## config.mk

```make
export PLATFORM = ihp-sg13g2
export DESIGN_NAME = adc_spi_responder
export DESIGN_NICKNAME = d
export VERILOG_FILES = /design/src/rtl/adc_spi_pkg.sv /design/src/rtl/spi_in_sync.sv /design/src/rtl/adc_spi_responder.sv
export SDC_FILE = /design/constraint.sdc
export NUM_CORES = 1
export LEC_CHECK = 0
export ABC_CLOCK_PERIOD_IN_PS = 2550
export BUFFER_PORTS_ARGS = -buffer_cell sg13g2_buf_2
export CORE_MARGIN = 20
export CORE_UTILIZATION = 45
export DETAILED_ROUTE_END_ITERATION = 10
export PLACE_DENSITY = 0.77
export RECOVER_POWER = 25
export SETUP_SLACK_MARGIN = 0.3
export SYNTH_ARGS = -nofsm -noshare
export SYNTH_HDL_FRONTEND = slang
export SYNTH_SLANG_ARGS = --single-unit
```

## constraint.sdc

```tcl
create_clock -name clk -period 2.55 [get_ports clk]
set_input_delay 0 -clock clk [delete_from_list [all_inputs] [get_ports clk]]
set_output_delay 0 -clock clk [all_outputs]
set_load 0.005 [all_outputs]
```

## src/rtl/adc_spi_pkg.sv

```systemverilog
// rtl/adc_spi_pkg.sv - shared constants and state encoding for the ADC SPI link
//
// Purpose: constants common to the ADC SPI responder and the oscillator's
// ADC SPI initiator, so both sides agree on command length, channel count,
// default sample width and FSM state encoding.
// Ports: none (package).
package adc_spi_pkg;

  localparam int CMD_BITS = 4;   // {sgl, d2, d1, d0} after the start bit
  localparam int NUM_CH   = 8;
  localparam int DEF_DW   = 12;

  typedef enum logic [2:0] {
    ST_IDLE       = 3'd0,
    ST_WAIT_START = 3'd1,
    ST_CMD        = 3'd2,
    ST_NULL       = 3'd3,
    ST_DATA       = 3'd4,
    ST_TRAIL      = 3'd5
  } state_t;

endpackage

```

## src/rtl/spi_in_sync.sv

```systemverilog
// rtl/spi_in_sync.sv - synchronizer and sck edge detector for the SPI inputs
//
// Purpose: brings adc_cs, adc_clk and adc_si into the clk domain through
// STAGES flops each, then derives registered one-clk sck_rise/sck_fall
// pulses from one further delay stage on the clock line.
// Ports:
//   clk, reset        system clock, synchronous active-low reset
//   adc_cs/clk/si     raw SPI pad inputs
//   cs_s, si_s        synchronized chip select and data levels
//   sck_rise/sck_fall one-clk pulses on synchronized SPI clock edges
module spi_in_sync #(
  parameter int   STAGES  = 2,
  parameter logic CS_RST  = 1'b1,
  parameter logic SCK_RST = 1'b0,
  parameter logic SI_RST  = 1'b0
) (
  input  logic clk,
  input  logic reset,
  input  logic adc_cs,
  input  logic adc_clk,
  input  logic adc_si,
  output logic cs_s,
  output logic si_s,
  output logic sck_rise,
  output logic sck_fall
);

  logic [STAGES-1:0] cs_q, cs_d;
  logic [STAGES-1:0] sck_q, sck_d;
  logic [STAGES-1:0] si_q, si_d;
  logic              sck_dly_q, sck_dly_d;
  logic              rise_q, rise_d;
  logic              fall_q, fall_d;

  always_comb begin
    cs_d      = {cs_q[STAGES-2:0], adc_cs};
    sck_d     = {sck_q[STAGES-2:0], adc_clk};
    si_d      = {si_q[STAGES-2:0], adc_si};
    sck_dly_d = sck_q[STAGES-1];
    // Edge pulses are registered so downstream logic sees clean one-clk strobes.
    rise_d    = sck_q[STAGES-1] & ~sck_dly_q;
    fall_d    = ~sck_q[STAGES-1] & sck_dly_q;
  end

  always_ff @(posedge clk) begin
    if (!reset) begin
      cs_q      <= {STAGES{CS_RST}};
      sck_q     <= {STAGES{SCK_RST}};
      si_q      <= {STAGES{SI_RST}};
      sck_dly_q <= SCK_RST;
      rise_q    <= 1'b0;
      fall_q    <= 1'b0;
    end else begin
      cs_q      <= cs_d;
      sck_q     <= sck_d;
      si_q      <= si_d;
      sck_dly_q <= sck_dly_d;
      rise_q    <= rise_d;
      fall_q    <= fall_d;
    end
  end

  assign cs_s     = cs_q[STAGES-1];
  assign si_s     = si_q[STAGES-1];
  assign sck_rise = rise_q;
  assign sck_fall = fall_q;

endmodule

```

## src/rtl/adc_spi_responder.sv

```systemverilog
// rtl/adc_spi_responder.sv - MCP3208-style 8-channel 12-bit SAR ADC SPI responder
//
// Purpose: stands in for the physical ADC. Oversamples the initiator's SPI
// lines, decodes start + {sgl,d2,d1,d0}, then returns a null bit followed by
// the selected channel's DW-bit value MSB first on adc_so (changes on sck fall).
// Optional macro ADC_RESP_LSB_TRAIL_EN: after B0, the following DW-1 falling
// edges return B1..B(DW-1) LSB first, then 0; without it the trail is all 0.
// Ports:
//   clk, reset      system clock, synchronous active-low reset (0 = reset)
//   adc_cs          SPI chip select, active low
//   adc_clk         SPI clock, mode 0
//   adc_si          SPI command data from initiator
//   adc_so          SPI data to initiator
//   ch_data         channel values, channel n at [n*DW +: DW]
//   cmd_valid       one-clk pulse when a command has been decoded
//   cmd_sgl         SGL/DIFF bit of the last command
//   cmd_chan        channel field of the last command
module adc_spi_responder
  import adc_spi_pkg::*;
#(
  parameter int DW          = DEF_DW,
  parameter int SYNC_STAGES = 2
) (
  input  logic                 clk,
  input  logic                 reset,
  input  logic                 adc_cs,
  input  logic                 adc_clk,
  input  logic                 adc_si,
  output logic                 adc_so,
  input  logic [NUM_CH*DW-1:0] ch_data,
  output logic                 cmd_valid,
  output logic                 cmd_sgl,
  output logic [2:0]           cmd_chan
);

  localparam int CNT_W = $clog2(DW);
  localparam logic [1:0] CMD_LAST = 2'(CMD_BITS - 1);

  logic cs_s, si_s, sck_rise, sck_fall;

  spi_in_sync #(
    .STAGES  (SYNC_STAGES),
    .CS_RST  (1'b1),
    .SCK_RST (1'b0),
    .SI_RST  (1'b0)
  ) u_sync (
    .clk      (clk),
    .reset    (reset),
    .adc_cs   (adc_cs),
    .adc_clk  (adc_clk),
    .adc_si   (adc_si),
    .cs_s     (cs_s),
    .si_s     (si_s),
    .sck_rise (sck_rise),
    .sck_fall (sck_fall)
  );

  state_t          state_q, state_d;
  logic [1:0]      bit_cnt_q, bit_cnt_d;
  logic [2:0]      cmd_sr_q, cmd_sr_d;
  logic [DW-1:0]   sample_q, sample_d;
  logic [CNT_W-1:0] cnt_q, cnt_d;
  logic            so_q, so_d;
  logic            valid_q, valid_d;
  logic            sgl_q, sgl_d;
  logic [2:0]      chan_q, chan_d;
  logic [3:0]      cmd_full;
`ifdef ADC_RESP_LSB_TRAIL_EN
  // Index of the next trailing bit; 0 means the LSB-first echo is finished.
  logic [CNT_W-1:0] trail_idx_q, trail_idx_d;
`endif

  always_comb begin
    state_d   = state_q;
    bit_cnt_d = bit_cnt_q;
    cmd_sr_d  = cmd_sr_q;
    sample_d  = sample_q;
    cnt_d     = cnt_q;
    so_d      = so_q;
    valid_d   = 1'b0;
    sgl_d     = sgl_q;
    chan_d    = chan_q;
    cmd_full  = {cmd_sr_q, si_s};
`ifdef ADC_RESP_LSB_TRAIL_EN
    trail_idx_d = trail_idx_q;
`endif

    // Chip select release aborts whatever is in flight.
    if (cs_s) begin
      state_d = ST_IDLE;
      so_d    = 1'b0;
    end else begin
      case (state_q)
        ST_IDLE: state_d = ST_WAIT_START;

        ST_WAIT_START: begin
          if (sck_rise && si_s) begin
            state_d   = ST_CMD;
            bit_cnt_d = 2'd0;
          end
        end

        ST_CMD: begin
          if (sck_rise) begin
            if (bit_cnt_q == CMD_LAST) begin
              // Sample is frozen here; later ch_data changes do not affect this word.
              sample_d = ch_data[cmd_full[2:0]*DW +: DW];
              sgl_d    = cmd_full[3];
              chan_d   = cmd_full[2:0];
              valid_d  = 1'b1;
              state_d  = ST_NULL;
            end else begin
              cmd_sr_d  = {cmd_sr_q[1:0], si_s};
              bit_cnt_d = bit_cnt_q + 2'd1;
            end
          end
        end

        ST_NULL: begin
          if (sck_fall) begin
            so_d    = 1'b0;
            cnt_d   = CNT_W'(DW - 1);
            state_d = ST_DATA;
          end
        end

        ST_DATA: begin
          if (sck_fall) begin
            so_d = sample_q[cnt_q];
            if (cnt_q == '0) begin
              state_d = ST_TRAIL;
`ifdef ADC_RESP_LSB_TRAIL_EN
              trail_idx_d = CNT_W'(1);
`endif
            end else begin
              cnt_d = cnt_q - CNT_W'(1);
            end
          end
        end

        ST_TRAIL: begin
          if (sck_fall) begin
`ifdef ADC_RESP_LSB_TRAIL_EN
            if (trail_idx_q != '0) begin
              so_d        = sample_q[trail_idx_q];
              trail_idx_d = (trail_idx_q == CNT_W'(DW - 1)) ? '0 : trail_idx_q + CNT_W'(1);
            end else begin
              so_d = 1'b0;
            end
`else
            so_d = 1'b0;
`endif
          end
        end

        default: state_d = ST_IDLE;
      endcase
    end
  end

  always_ff @(posedge clk) begin
    if (!reset) begin
      state_q   <= ST_IDLE;
      bit_cnt_q <= '0;
      cmd_sr_q  <= '0;
      sample_q  <= '0;
      cnt_q     <= '0;
      so_q      <= 1'b0;
      valid_q   <= 1'b0;
      sgl_q     <= 1'b0;
      chan_q    <= '0;
`ifdef ADC_RESP_LSB_TRAIL_EN
      trail_idx_q <= '0;
`endif
    end else begin
      state_q   <= state_d;
      bit_cnt_q <= bit_cnt_d;
      cmd_sr_q  <= cmd_sr_d;
      sample_q  <= sample_d;
      cnt_q     <= cnt_d;
      so_q      <= so_d;
      valid_q   <= valid_d;
      sgl_q     <= sgl_d;
      chan_q    <= chan_d;
`ifdef ADC_RESP_LSB_TRAIL_EN
      trail_idx_q <= trail_idx_d;
`endif
    end
  end

  assign adc_so    = so_q;
  assign cmd_valid = valid_q;
  assign cmd_sgl   = sgl_q;
  assign cmd_chan  = chan_q;

endmodule

```

==> results of run 1 <==
## worst paths after layout
kind | from | cells past startpoint | endpoint
min reg2reg | u_sync.si_q[0] | 1 | u_sync.si_q[1]
max | state_q[1] | 8 | sample_q[10]
max reg2reg | state_q[1] | 8 | sample_q[10]
min | ch_data[78] | 4 | sample_q[6]
## area by class of cell
type | instances | area, µm² | area share
Sequential cell | 39 | 1910 | 0.321
Clock buffer | 9 | 131 | 0.0219
Inverter | 9 | 49.0 | 0.00822
Tie cell | 39 | 283 | 0.0475
Timing Repair Buffer | 130 | 1160 | 0.195
Clock inverter | 1 | 5.44 | 0.000914
Multi-Input combinational cell | 170 | 2420 | 0.406
## placed cells by master, fill, tap and decap left out, drive strengths merged
master	instances
a21oi	38
nor2b	17
nand2b	11
mux4	27
a21o	3
and4	1
tiehi	39
nand2	10
nand3	4
mux2	8
nand4	1
nand3b	1
dlygate4sd3	4
nor3	8
a221oi	3
nor2	8
nor4	1
buf	135
inv	10
dfrbpq	39
o21ai	17
and2	12
## metrics by stage
step                      setup WS (ns)  power [mW]  std cells  cell area, µm²  hold slack, ns
after global placement             1.16       0.945        383            5770           0.156
final                             0.998        1.21        397            5960           0.163
after global routing              0.859        1.25        397            5960           0.164
after detailed placement           1.05       0.948        383            5770           0.158
after floorplan                    1.53       0.890        276            4890          0.0913
after CTS                          1.03        1.21        397            5970           0.158
## cell families after synthesis
family | Yosys count | synth area share
multiplexers | 35 | 0.255
AO/OA/AOI/OAI | 61 | 0.126
flip-flops | 39 | 0.414
other | 1 | 0.00157
buffers and inverters | 28 | 0.0594
AND/OR/NAND/NOR | 74 | 0.144
## report_power, final
group,switching [mW],internal [mW],total [mW]
combinational,0.0414,0.0711,0.113
clock,0.135,0.130,0.265
sequential,0.00190,0.829,0.831
total,0.178,1.03,1.21
## timing repair
| item | in CTS | in global routing |
|---|---|---|
| resized for setup | 0 | 0 |
| hold buffers | 4 | 0 |
| endpoints found under the hold margin | 6 | 0 |
| endpoints found under the setup margin | 0 | 0 |
## critical path, cell delays in order, from the launching register on
cell      delay, ns
dfrbpq_1       0.23
nand2b_1       0.13
nor3_2         0.12
nor2b_2        0.21
buf_1          0.20
buf_1          0.17
buf_1          0.18
o21ai_1        0.10
a21oi_1        0.09
## registers in the layout, indices dropped and copies added (netlist names)
name / flops
u_sync.sck_q: 2
u_sync.sck_rise: 1
u_sync.cs_q: 2
u_sync.si_q: 2
bit_cnt_q: 2
state_q: 3
cmd_chan: 3
u_sync.sck_dly_q: 1
cmd_valid: 1
cmd_sr_q: 3
u_sync.sck_fall: 1
cmd_sgl: 1
adc_so: 1
sample_q: 12
cnt_q: 4
## layer usage
layer,part of all wire,up-vias,routed length [µm],track usage
Metal5,0,-,0,0
Metal4,0.0075,0,77,0
Metal3,0.51,20,5210,0.134
Metal2,0.49,960,4990,0.163
Metal1,-,1209,-,-
==> results.md, run 1 <==
* Outcome: finished, final reports clean
* Mapped Area at 4610 µm²
* Initial antenna violation count at 0
* Die X at 141 µm
* Max-cap violations at 0
* Synth top cells by count: 39 x dfrbpq_1, 38 x a21oi_1, 27 x mux4_1, 17 x o21ai_1, 15 x nor2b_1
* Final Cycle Share at 0.608
* Final #Nets at 499
* DRC viols at 0
* Flops & latches, synth at 39
* Synthesized instance count at 238
* Yosys top cell area share at 0.414
* Clock-pin slew on the worst setup and hold paths at 0.04 ns
* First-pass GRT wire length at 15,900 µm
* Total number of vias at 2,189
* Initial Util at 0.466
* Min Tclk post-route at 1.55 ns
* CTS root buf: buf_4
* Die area at 19,900 µm²
* Hold Crit Class: in -> reg
* Max Clock Freq at 645 MHz
* Final hold violation count at 0
* Vias/cell at 5.51
* Fin Setup TNS at 0 ns
* Fraction of layout cells with a size suffix above 1 at 0.280
* R2R Setup Slk at 1.0 ns
* CP arrival at 1.65 ns
* Largest net degree at the start of global routing at 9
* Max-slew headroom at 0.851
* Num rows at 26
* CTS tree: done
* DRT Wirelength at 10,300 µm
* Final core occ at 0.601
* Setup CP Type: reg -> reg
* Dpl hpwl at 8680 µm
* Unique masters post-synth at 26
* Synth area leaders: dfrbpq_1 41%, mux4_1 22%, a21oi_1 7.5%
* Required @ worst endpoint at 2.64 ns
* Setup Skew at 0.00662 ns
* Vias in the first global route at 2,418
* Routability cong. at 0.636
* Tap Cells at 0
* Setup Fix Bufs, Post-CTS at 0
* Leak pwr at 280 nW
* Crit. End Element: flop
* Core area at 9910 µm²
* Detailed Route Iter0 Violations at 80
* Port-buffer cells at 106
* CP max FO at 8
* Most used DFF post-synth: dfrbpq_1
* P&R area growth vs syn at 29.2%
* Crit start category: flop
* Avg Cell Area, Syn at 19.4 µm²
* 1st-pass router iterations at 4
* Final setup viols at 0
* Fin. max-slew vios at 0
* Overflow after GRT at 0
* Peak supply drop at 4780 µV
* Sequential element share of the synthesized area at 0.414
* Max-fanout violation count at 0
* Clock H-tree levels at 3
* Antenna-violating nets left at 0
* Worst Tran Pin Value at 0.373 ns
* YS warnings at 1
* GRT Overall Usage at 0.0735
* Diode count at 0
* Cell area power density at 203 nW/µm²
* RSZ-0062 raised after global routing: no
* Drt wl/cell at 25.9 µm
* Dominant cell type by area after synthesis: dfrbpq_1
* Most frequent cell after synthesis: dfrbpq_1
* Filler cells at 514
* Total CTS buffers at 9
* Worst-Skew Late Latency at 0.22 ns
* Die height at 141 µm
* Clock Sinks at 39
* Worst-case clock buffer depth at 2
* # IOs at 107
(Power assumes the default switching activity.)
==> run 2: changes to the inputs <==
--- a/config.mk
+++ b/config.mk
@@ -5,12 +5,12 @@
 export SDC_FILE = /design/constraint.sdc
 export NUM_CORES = 1
 export LEC_CHECK = 0
-export ABC_CLOCK_PERIOD_IN_PS = 2550
+export ABC_CLOCK_PERIOD_IN_PS = 1310
 export BUFFER_PORTS_ARGS = -buffer_cell sg13g2_buf_2
 export CORE_MARGIN = 20
 export CORE_UTILIZATION = 45
 export DETAILED_ROUTE_END_ITERATION = 10
-export PLACE_DENSITY = 0.77
+export PLACE_DENSITY = 0.8
 export RECOVER_POWER = 25
 export SETUP_SLACK_MARGIN = 0.3
 export SYNTH_ARGS = -nofsm -noshare
==> constraint.sdc (replaced) <==
create_clock -name clk -period 1.31 [get_ports clk]
set_input_delay 0 -clock clk [delete_from_list [all_inputs] [get_ports clk]]
set_output_delay 0 -clock clk [all_outputs]
set_load 0.005 [all_outputs]
==> run 2 against run 1 <==
  * Flip-flop and latch count is the same
  * Combinational power grew 100%
  * Routed wire length grew 11%
  * Power grew 95%
  * Largest cell class unchanged
  * Largest power group unchanged
==> results.md, run 2 (same netlist as run 1, synthesis figures left out) <==
* Outcome: finished, final reports clean
* Max Clock Freq at 944 MHz (+47%)
* Num rows at 26 (unchanged)
* Die area at 19,900 µm² (unchanged)
* R2R cell count at 6 (-2)
* Setup CP Type: reg -> reg
* Die X at 141 µm (unchanged)
* CTS root buf: buf_4
* Fin Setup TNS at 0 ns (unchanged)
* Min Tclk post-route at 1.06 ns (-0.493 ns)
* Crit start category: flop
* DRC viols at 0 (unchanged)
* Drt wl/cell at 26.6 µm (+2.9%)
* Clock H-tree levels at 3 (unchanged)
* Final Cycle Share at 0.808 (+0.200)
* Diode count at 0 (unchanged)
* Required @ worst endpoint at 1.41 ns (-1.23 ns)
* Max-slew headroom at 0.915 (+0.0640)
* GRT Overall Usage at 0.0783 (+0.00481)
* Initial antenna violation count at 0 (unchanged)
* Filler cells at 482 (-6.2%)
* Setup ws final at 0.251 ns (-0.747 ns)
* Comb pwr share at 0.096 (+0.003)
* P&R area growth vs syn at 40.3%
* CP max FO at 8 (unchanged)
* Total number of vias at 2,446 (+12%)
* Slowest Stage Delay on Critical Path at 0.19 ns (-0.04 ns)
* Metal2 wire length at 5780 µm (+16%)
* Internal power at 2.01 mW (+95%)
* Clock-pin slew on the worst setup and hold paths at 0.05 ns (about the same)
* Final hold violation count at 0 (unchanged)
* Worst-case clock buffer depth at 2 (unchanged)
* Total power draw at 2.36 mW (+95%)
* Worst-Skew Late Latency at 0.23 ns (about the same)
* Final setup viols at 0 (unchanged)
* Critical Path End: state_q[0]
* R2r endpoint: state_q[0]
* DRT Wirelength at 11,400 µm (+11%)
* Total CTS buffers at 9 (unchanged)
* Fraction of layout cells with a size suffix above 1 at 0.343 (+0.0639)
* Psw at 353 µW (+99%)
* Beginning of the worst register-to-register path: state_q[0]
* Worst setup startpoint: state_q[0]
* Sw Share at 0.150 (+0.00243)
* Leak pwr at 260 nW (-7.2%)
* Die height at 141 µm (unchanged)
* Setup WS pre-CTS at 0.115 ns (-0.933 ns)
* Clock network fraction of design power at 0.219 (about the same)
* Regs by FF count: sample_q (12), cnt_q (4)
* Most frequent cells in the layout: 108 x buf_2, 39 x tiehi, 39 x buf_1
* First-pass GRT wire length at 17,100 µm (+7.2%)
* Clock Sinks at 39 (unchanged)
* Flop pwr share at 0.685 (-0.002)
* Detailed Route Iter0 Violations at 84 (+5.0%)
* Antenna-violating nets left at 0 (unchanged)
* 1st-pass router iterations at 4 (unchanged)
* R2R Setup Slk at 0.25 ns (-0.75 ns)
* Non-filler cells, final at 428 (+7.8%)
* RSZ-0062 raised after global routing: yes
* Largest net degree at the start of global routing at 9 (unchanged)
* Routability cong. at 0.647 (+1.7%)
* Initial Util at 0.466 (unchanged)
* Setup Skew at 0.00895 ns (+0.00232 ns)
* # IOs at 107 (unchanged)
* CP arrival at 1.16 ns (-0.49 ns)
* Core area at 9910 µm² (unchanged)
* Worst path slowest cell: dfrbpq_1
* Vias/cell at 5.71 (+3.6%)
* Cell area power density at 365 nW/µm² (+80%)
* Placed cell count at 391 (+2.1%)
* Max-cap violations at 0 (unchanged)
* Cell Chain, Critical Path: buf_4 > nor2b_2 > nand2b_1 > a21o_1 > nand2_1 > mux2_1
* DP Area at 5900 µm² (+2.2%)
* Max reg flops at 12 (unchanged)
* Routed wl Metal3 at 5280 µm (+1.2%)
* Final instance area at 6470 µm² (+8.6%)
* Most flops, register: sample_q
* CTS tree: done
* Worst Tran Pin Value at 0.213 ns (-0.160 ns)
* Crit. End Element: flop
* Metal4 WL post-DR at 345 µm (+350%)
* Fin. max-slew vios at 0 (unchanged)
* Final #Nets at 530 (+6.2%)
* Vias in the first global route at 2,524 (+4.4%)
* Port-buffer cells at 106 (unchanged)
* Tap Cells at 0 (unchanged)
* Hold Crit Class: in -> reg
* Dpl hpwl at 9050 µm (+4.3%)
* Peak supply drop at 2820 µV (-41%)
* Most common cell after layout, fill and taps aside: buf_2
* Max-fanout violation count at 0 (unchanged)
* Overflow after GRT at 0 (unchanged)
-- run 2: worst min path at each step --
stage,start,depth (start not counted),end
after floorplan,adc_clk,1,u_sync.sck_q[0]
after global placement,adc_si,2,u_sync.si_q[0]
after detailed placement,adc_si,2,u_sync.si_q[0]
after CTS,reset,3,cnt_q[2]
after global routing,reset,3,state_q[2]
final,reset,3,state_q[2]
-- run 2: layout make-up --
cell class                 count  area (µm²)  share of cell area
tie                           39         283              0.0437
multi-input combinational    170        2490               0.384
sequential                    39        1920               0.297
clock inverter                 1        5.44            0.000841
clock buffer                   9         131              0.0202
timing repair buffer         161        1600               0.247
inverter                       9        49.0             0.00757
-- run 2: power by group through the flow --
stage / combinational (mW) / sequential, mW / clock, mW
3_3_place_gp: 0.205 / 1.64 / 0
4_1_cts: 0.221 / 1.62 / 0.534
5_1_grt: 0.243 / 1.62 / 0.576
3_5_place_dp: 0.212 / 1.64 / 0
2_1_floorplan: 0.0969 / 1.63 / 0
6_report: 0.226 / 1.62 / 0.518
-- run 2: repair_timing --
action	CTS	global route
setup buffers	21	3
hold endpoints to repair	3	0
cloned	0	0
gates resized for setup	18	18
pin swaps	6	5
hold buffers	3	0
setup endpoints to repair	25	27
-- run 2: through the flow --
stage / utilization / hold slack, ns
after floorplan: - / 0.0913
after global placement: 0.595 / 0.156
after detailed placement: 0.595 / 0.159
after CTS: 0.643 / 0.00183
after global routing: 0.653 / 0.0217
final: 0.653 / 0.0313
-- run 2: layer usage --
layer   global-route usage  share of wire
Metal5                   0              0
Metal4                   0          0.030
Metal3               0.131           0.46
Metal2               0.189           0.51
-- run 2: worst max-delay path, delay by kind of cell (launching register included) --
kind | cells | cell delay [ns]
buffers and inverters | 1 | 0.12
and+or+nand+nor | 3 | 0.31
muxes | 1 | 0.17
AOI/OAI and AO/OA | 1 | 0.14
DFF | 1 | 0.19
==> run 3: changes to the inputs <==
--- a/config.mk
+++ b/config.mk
@@ -5,12 +5,13 @@
 export SDC_FILE = /design/constraint.sdc
 export NUM_CORES = 1
 export LEC_CHECK = 0
-export ABC_CLOCK_PERIOD_IN_PS = 1310
+export ABC_AREA = 1
+export ABC_CLOCK_PERIOD_IN_PS = 1100
 export BUFFER_PORTS_ARGS = -buffer_cell sg13g2_buf_2
 export CORE_MARGIN = 20
 export CORE_UTILIZATION = 45
 export DETAILED_ROUTE_END_ITERATION = 10
-export PLACE_DENSITY = 0.8
+export PLACE_DENSITY = 0.76
 export RECOVER_POWER = 25
 export SETUP_SLACK_MARGIN = 0.3
 export SYNTH_ARGS = -nofsm -noshare
==> constraint.sdc (replaced) <==
create_clock -name clk -period 1.1 [get_ports clk]
set_input_delay 0 -clock clk [delete_from_list [all_inputs] [get_ports clk]]
set_output_delay 0 -clock clk [all_outputs]
set_load 0.005 [all_outputs]
==> run 3 against run 2 <==
  * The flow now finishes with violations (negative setup slack)
  * Power grew 24%
  * Sequential share of layout area shrank 3.4 points
  * Combinational power grew 35%
  * Largest power group unchanged
  * Die area grew 8.2%
  * Sequential power grew 19%
  * Register-to-register slack lost 0.32 ns
==> results.md, run 3 <==
* Final hold violation count at 0 (unchanged)
* Antenna-violating nets left at 0 (unchanged)
* Initial antenna violation count at 0 (unchanged)
* Most flops, register: sample_q
* DRT Wirelength at 13,700 µm (+20%)
* Synth area leaders: dfrbpq_1 37%, nand3_1 13%, a21oi_1 9.2%
* DP Area at 6560 µm² (+11%)
* Worst-case clock buffer depth at 2 (unchanged)
* Clock-pin slew on the worst setup and hold paths at 0.04 ns (about the same)
* Violated checks: negative setup slack
* Required @ worst endpoint at 1.20 ns (-0.21 ns)
* Max reg flops at 12 (unchanged)
* CP max FO at 4 (-4)
* GRT Overall Usage at 0.0856 (+0.00721)
* Fin. max-slew vios at 0 (unchanged)
* Hold Crit Class: in -> reg
* RSZ-0062 raised after global routing: yes
* GRT Max-Usage Layer: Metal2
* Slowest Stage Delay on Critical Path at 0.22 ns (+0.03 ns)
* Worst-Skew Late Latency at 0.23 ns (about the same)
* Setup CP Type: reg -> reg
* CTS root buf: buf_4
* Yosys top cell area share at 0.371 (-0.0428)
* Total number of vias at 3,284 (+34%)
* Internal power at 2.46 mW (+23%)
* Most used DFF post-synth: dfrbpq_1
* Dominant cell type by area after synthesis: dfrbpq_1
* Outcome: finished, violations left
* Comb pwr share at 0.103 (+0.007)
* Detailed Route Iter0 Violations at 191 (+130%)
* Vias/cell at 5.17 (-9.5%)
* Non-filler cells, final at 635 (+48%)
* GR Util Metal3 at 0.113 (-0.0184)
* Cell family with most CP delay: simple AND/OR/NAND/NOR gates
* Setup Skew at 0.00838 ns (-0.000565 ns)
* Port-buffer cells at 106 (unchanged)
* Cell Chain, Critical Path: inv_4 > nor3_2 > nand2_2 > nor3_2 > buf_2 > buf_8 > nand3_1 > a21oi_1
* P&R area growth vs syn at 42.4%
* CP arrival at 1.27 ns (+0.11 ns)
* Most common cell after layout, fill and taps aside: buf_2
* Setup ws final at -0.0712 ns (-0.322 ns)
* Tap Cells at 0 (unchanged)
* Overflow after GRT at 0 (unchanged)
* Final instance area at 7320 µm² (+13%)
* Largest net degree at the start of global routing at 9 (unchanged)
* Most used cell, CP: nor3_2
* # IOs at 107 (unchanged)
* Flops & latches, synth at 39 (unchanged)
* Final Cycle Share at 1.06 (+0.257)
* Worst Tran Pin Value at 0.214 ns (+0.000595 ns)
* Dpl hpwl at 10,800 µm (+19%)
* Clock network fraction of design power at 0.240 (+0.021)
* Max-cap violations at 0 (unchanged)
* DRC viols at 0 (unchanged)
* CP Buf/Inv Count at 3 (+2)
* GR Layer Usage Metal2 at 0.243 (+0.0545)
* Cell area power density at 401 nW/µm² (+9.7%)
* Fraction of layout cells with a size suffix above 1 at 0.313 (-0.0301)
* Crit. End Element: flop
* Avg Cell Area, Syn at 12.2 µm² (-37%)
* Synth top cells by count: 74 x nand3_1, 52 x a21oi_1, 51 x nand2_1, 50 x nand2b_1, 47 x inv_1
* Clock Sinks at 39 (unchanged)
* Sequential element share of the synthesized area at 0.371 (-0.0428)
* Vias in the first global route at 3,235 (+28%)
* Routability cong. at 0.557 (-14%)
* CTS tree: done
* Sw Share at 0.161 (+0.0110)
* Final setup viols at 20 (+20)
* Total CTS buffers at 9 (unchanged)
* Placed cell count at 583 (+49%)
* Final core occ at 0.674 (+0.0204)
* Worst path slowest cell: dfrbpq_2
* Max-fanout violation count at 0 (unchanged)
* Unique masters post-synth at 21 (-19%)
* Drt wl/cell at 21.5 µm (-19%)
* Peak supply drop at 6210 µV (+120%)
* Num rows at 27 (+3.8%)
* Die area at 21,600 µm² (+8.2%)
* Initial Util at 0.473 (+0.00741)
* Die X at 147 µm (+4.0%)
* Synthesized instance count at 420 (+76%)
* Metal4 usage at 0.00301 (+0.00301)
* Clock H-tree levels at 3 (unchanged)
* Crit start category: flop
* Leak pwr at 264 nW (+1.5%)
* Setup WS pre-CTS at -0.0444 ns (-0.159 ns)
* First-pass GRT wire length at 20,800 µm (+22%)
* Min Tclk post-route at 1.17 ns (+0.112 ns)
* YS warnings at 1 (unchanged)
* Max Clock Freq at 854 MHz (-9.6%)
* Most frequent cell after synthesis: nand3_1
* 1st-pass router iterations at 4 (unchanged)
* Core area at 10,900 µm² (+9.8%)
* Regs by FF count: sample_q (12), cnt_q (4)
* Die height at 147 µm (+4.0%)
* Diode count at 0 (unchanged)
* Final #Nets at 731 (+38%)
* Most frequent cells in the layout: 120 x buf_2, 74 x nand3_1, 50 x nand2b_1, 50 x buf_1, 47 x a21oi_1
* Psw at 471 µW (+33%)
* Flop pwr share at 0.657 (-0.028)
* Mapped Area at 5140 µm² (+12%)
* Max-slew headroom at 0.915 (about the same)
[run 3: cell types whose count changed in the layout (fill, tap and decap cells not counted), sizes merged, moves of 27 or more]
cell / change
nand2b: +39
inv: +42
buf: +28
nand2: +45
mux4: -27
nand3: +70
[run 3: power by group through the flow]
stage	Clock [mW]	Sequential, mW	Combinational (mW)
after floorplan	0	1.95	0.128
after global placement	0	1.95	0.271
after detailed placement	0	1.95	0.275
after CTS	0.736	1.93	0.294
after global routing	0.783	1.93	0.334
final	0.703	1.93	0.304
[run 3: path summary, 6_finish.rpt]
| check | start | depth (start not counted) | endpoint | slack, ns |
|---|---|---|---|---|
| max | state_q[1] | 8 | sample_q[2] | -0.07 |
| max reg2reg | state_q[1] | 8 | sample_q[2] | -0.07 |
| min | reset | 4 | u_sync.si_q[1] | 0.08 |
| min reg2reg | u_sync.sck_q[1] | 1 | u_sync.sck_fall | 0.26 |
[run 3: layout make-up]
type	count	area [µm²]
timing repair buffer	186	1850
tie	39	283
fill	587	3550
sequential	39	1920
clock inverter	1	5.44
inverter	51	301
multi-input combinational	304	2790
clock buffer	15	174
[run 3: worst min-delay path, cell delays in order]
cell     delay [ns]
buf_2          0.09
buf_1          0.11
nand2_1        0.05
inv_1          0.02
[run 3: repair_timing]
item,4_1_cts,5_1_grt
cloned,0,0
gates resized for setup,28,26
pin swaps,24,14
setup buffers,20,10
setup endpoints to repair,30,30
hold buffers,6,0
hold endpoints to repair,3,0
[run 3: cell families (layout without fill, tap and decap cells)]
group | count (synthesis) | count (layout) | synth area share
AND/OR/NAND/NOR | 213 | 213 | 0.360
buffers and inverters | 76 | 253 | 0.107
AO/OA/AOI/OAI | 91 | 91 | 0.160
other | 1 | 39 | 0.00141
flip-flops | 39 | 39 | 0.371
[run 3: metal layers]
layer   vias to the layer above  wire (µm)
Metal3                       85       4910
Metal1                     1787          -
Metal5                        -         26
Metal4                        3        540
Metal2                     1409       8190
[run 3: stage by stage]
stage               power, mW  TNS, ns  hold slack [ns]
finish                   2.93   -0.538           0.0764
floorplan                2.08        0           0.0831
global route             3.04    -2.32           0.0773
global placement         2.22        0            0.148
detailed placement       2.23   -0.128            0.159
CTS                      2.96        0           0.0606
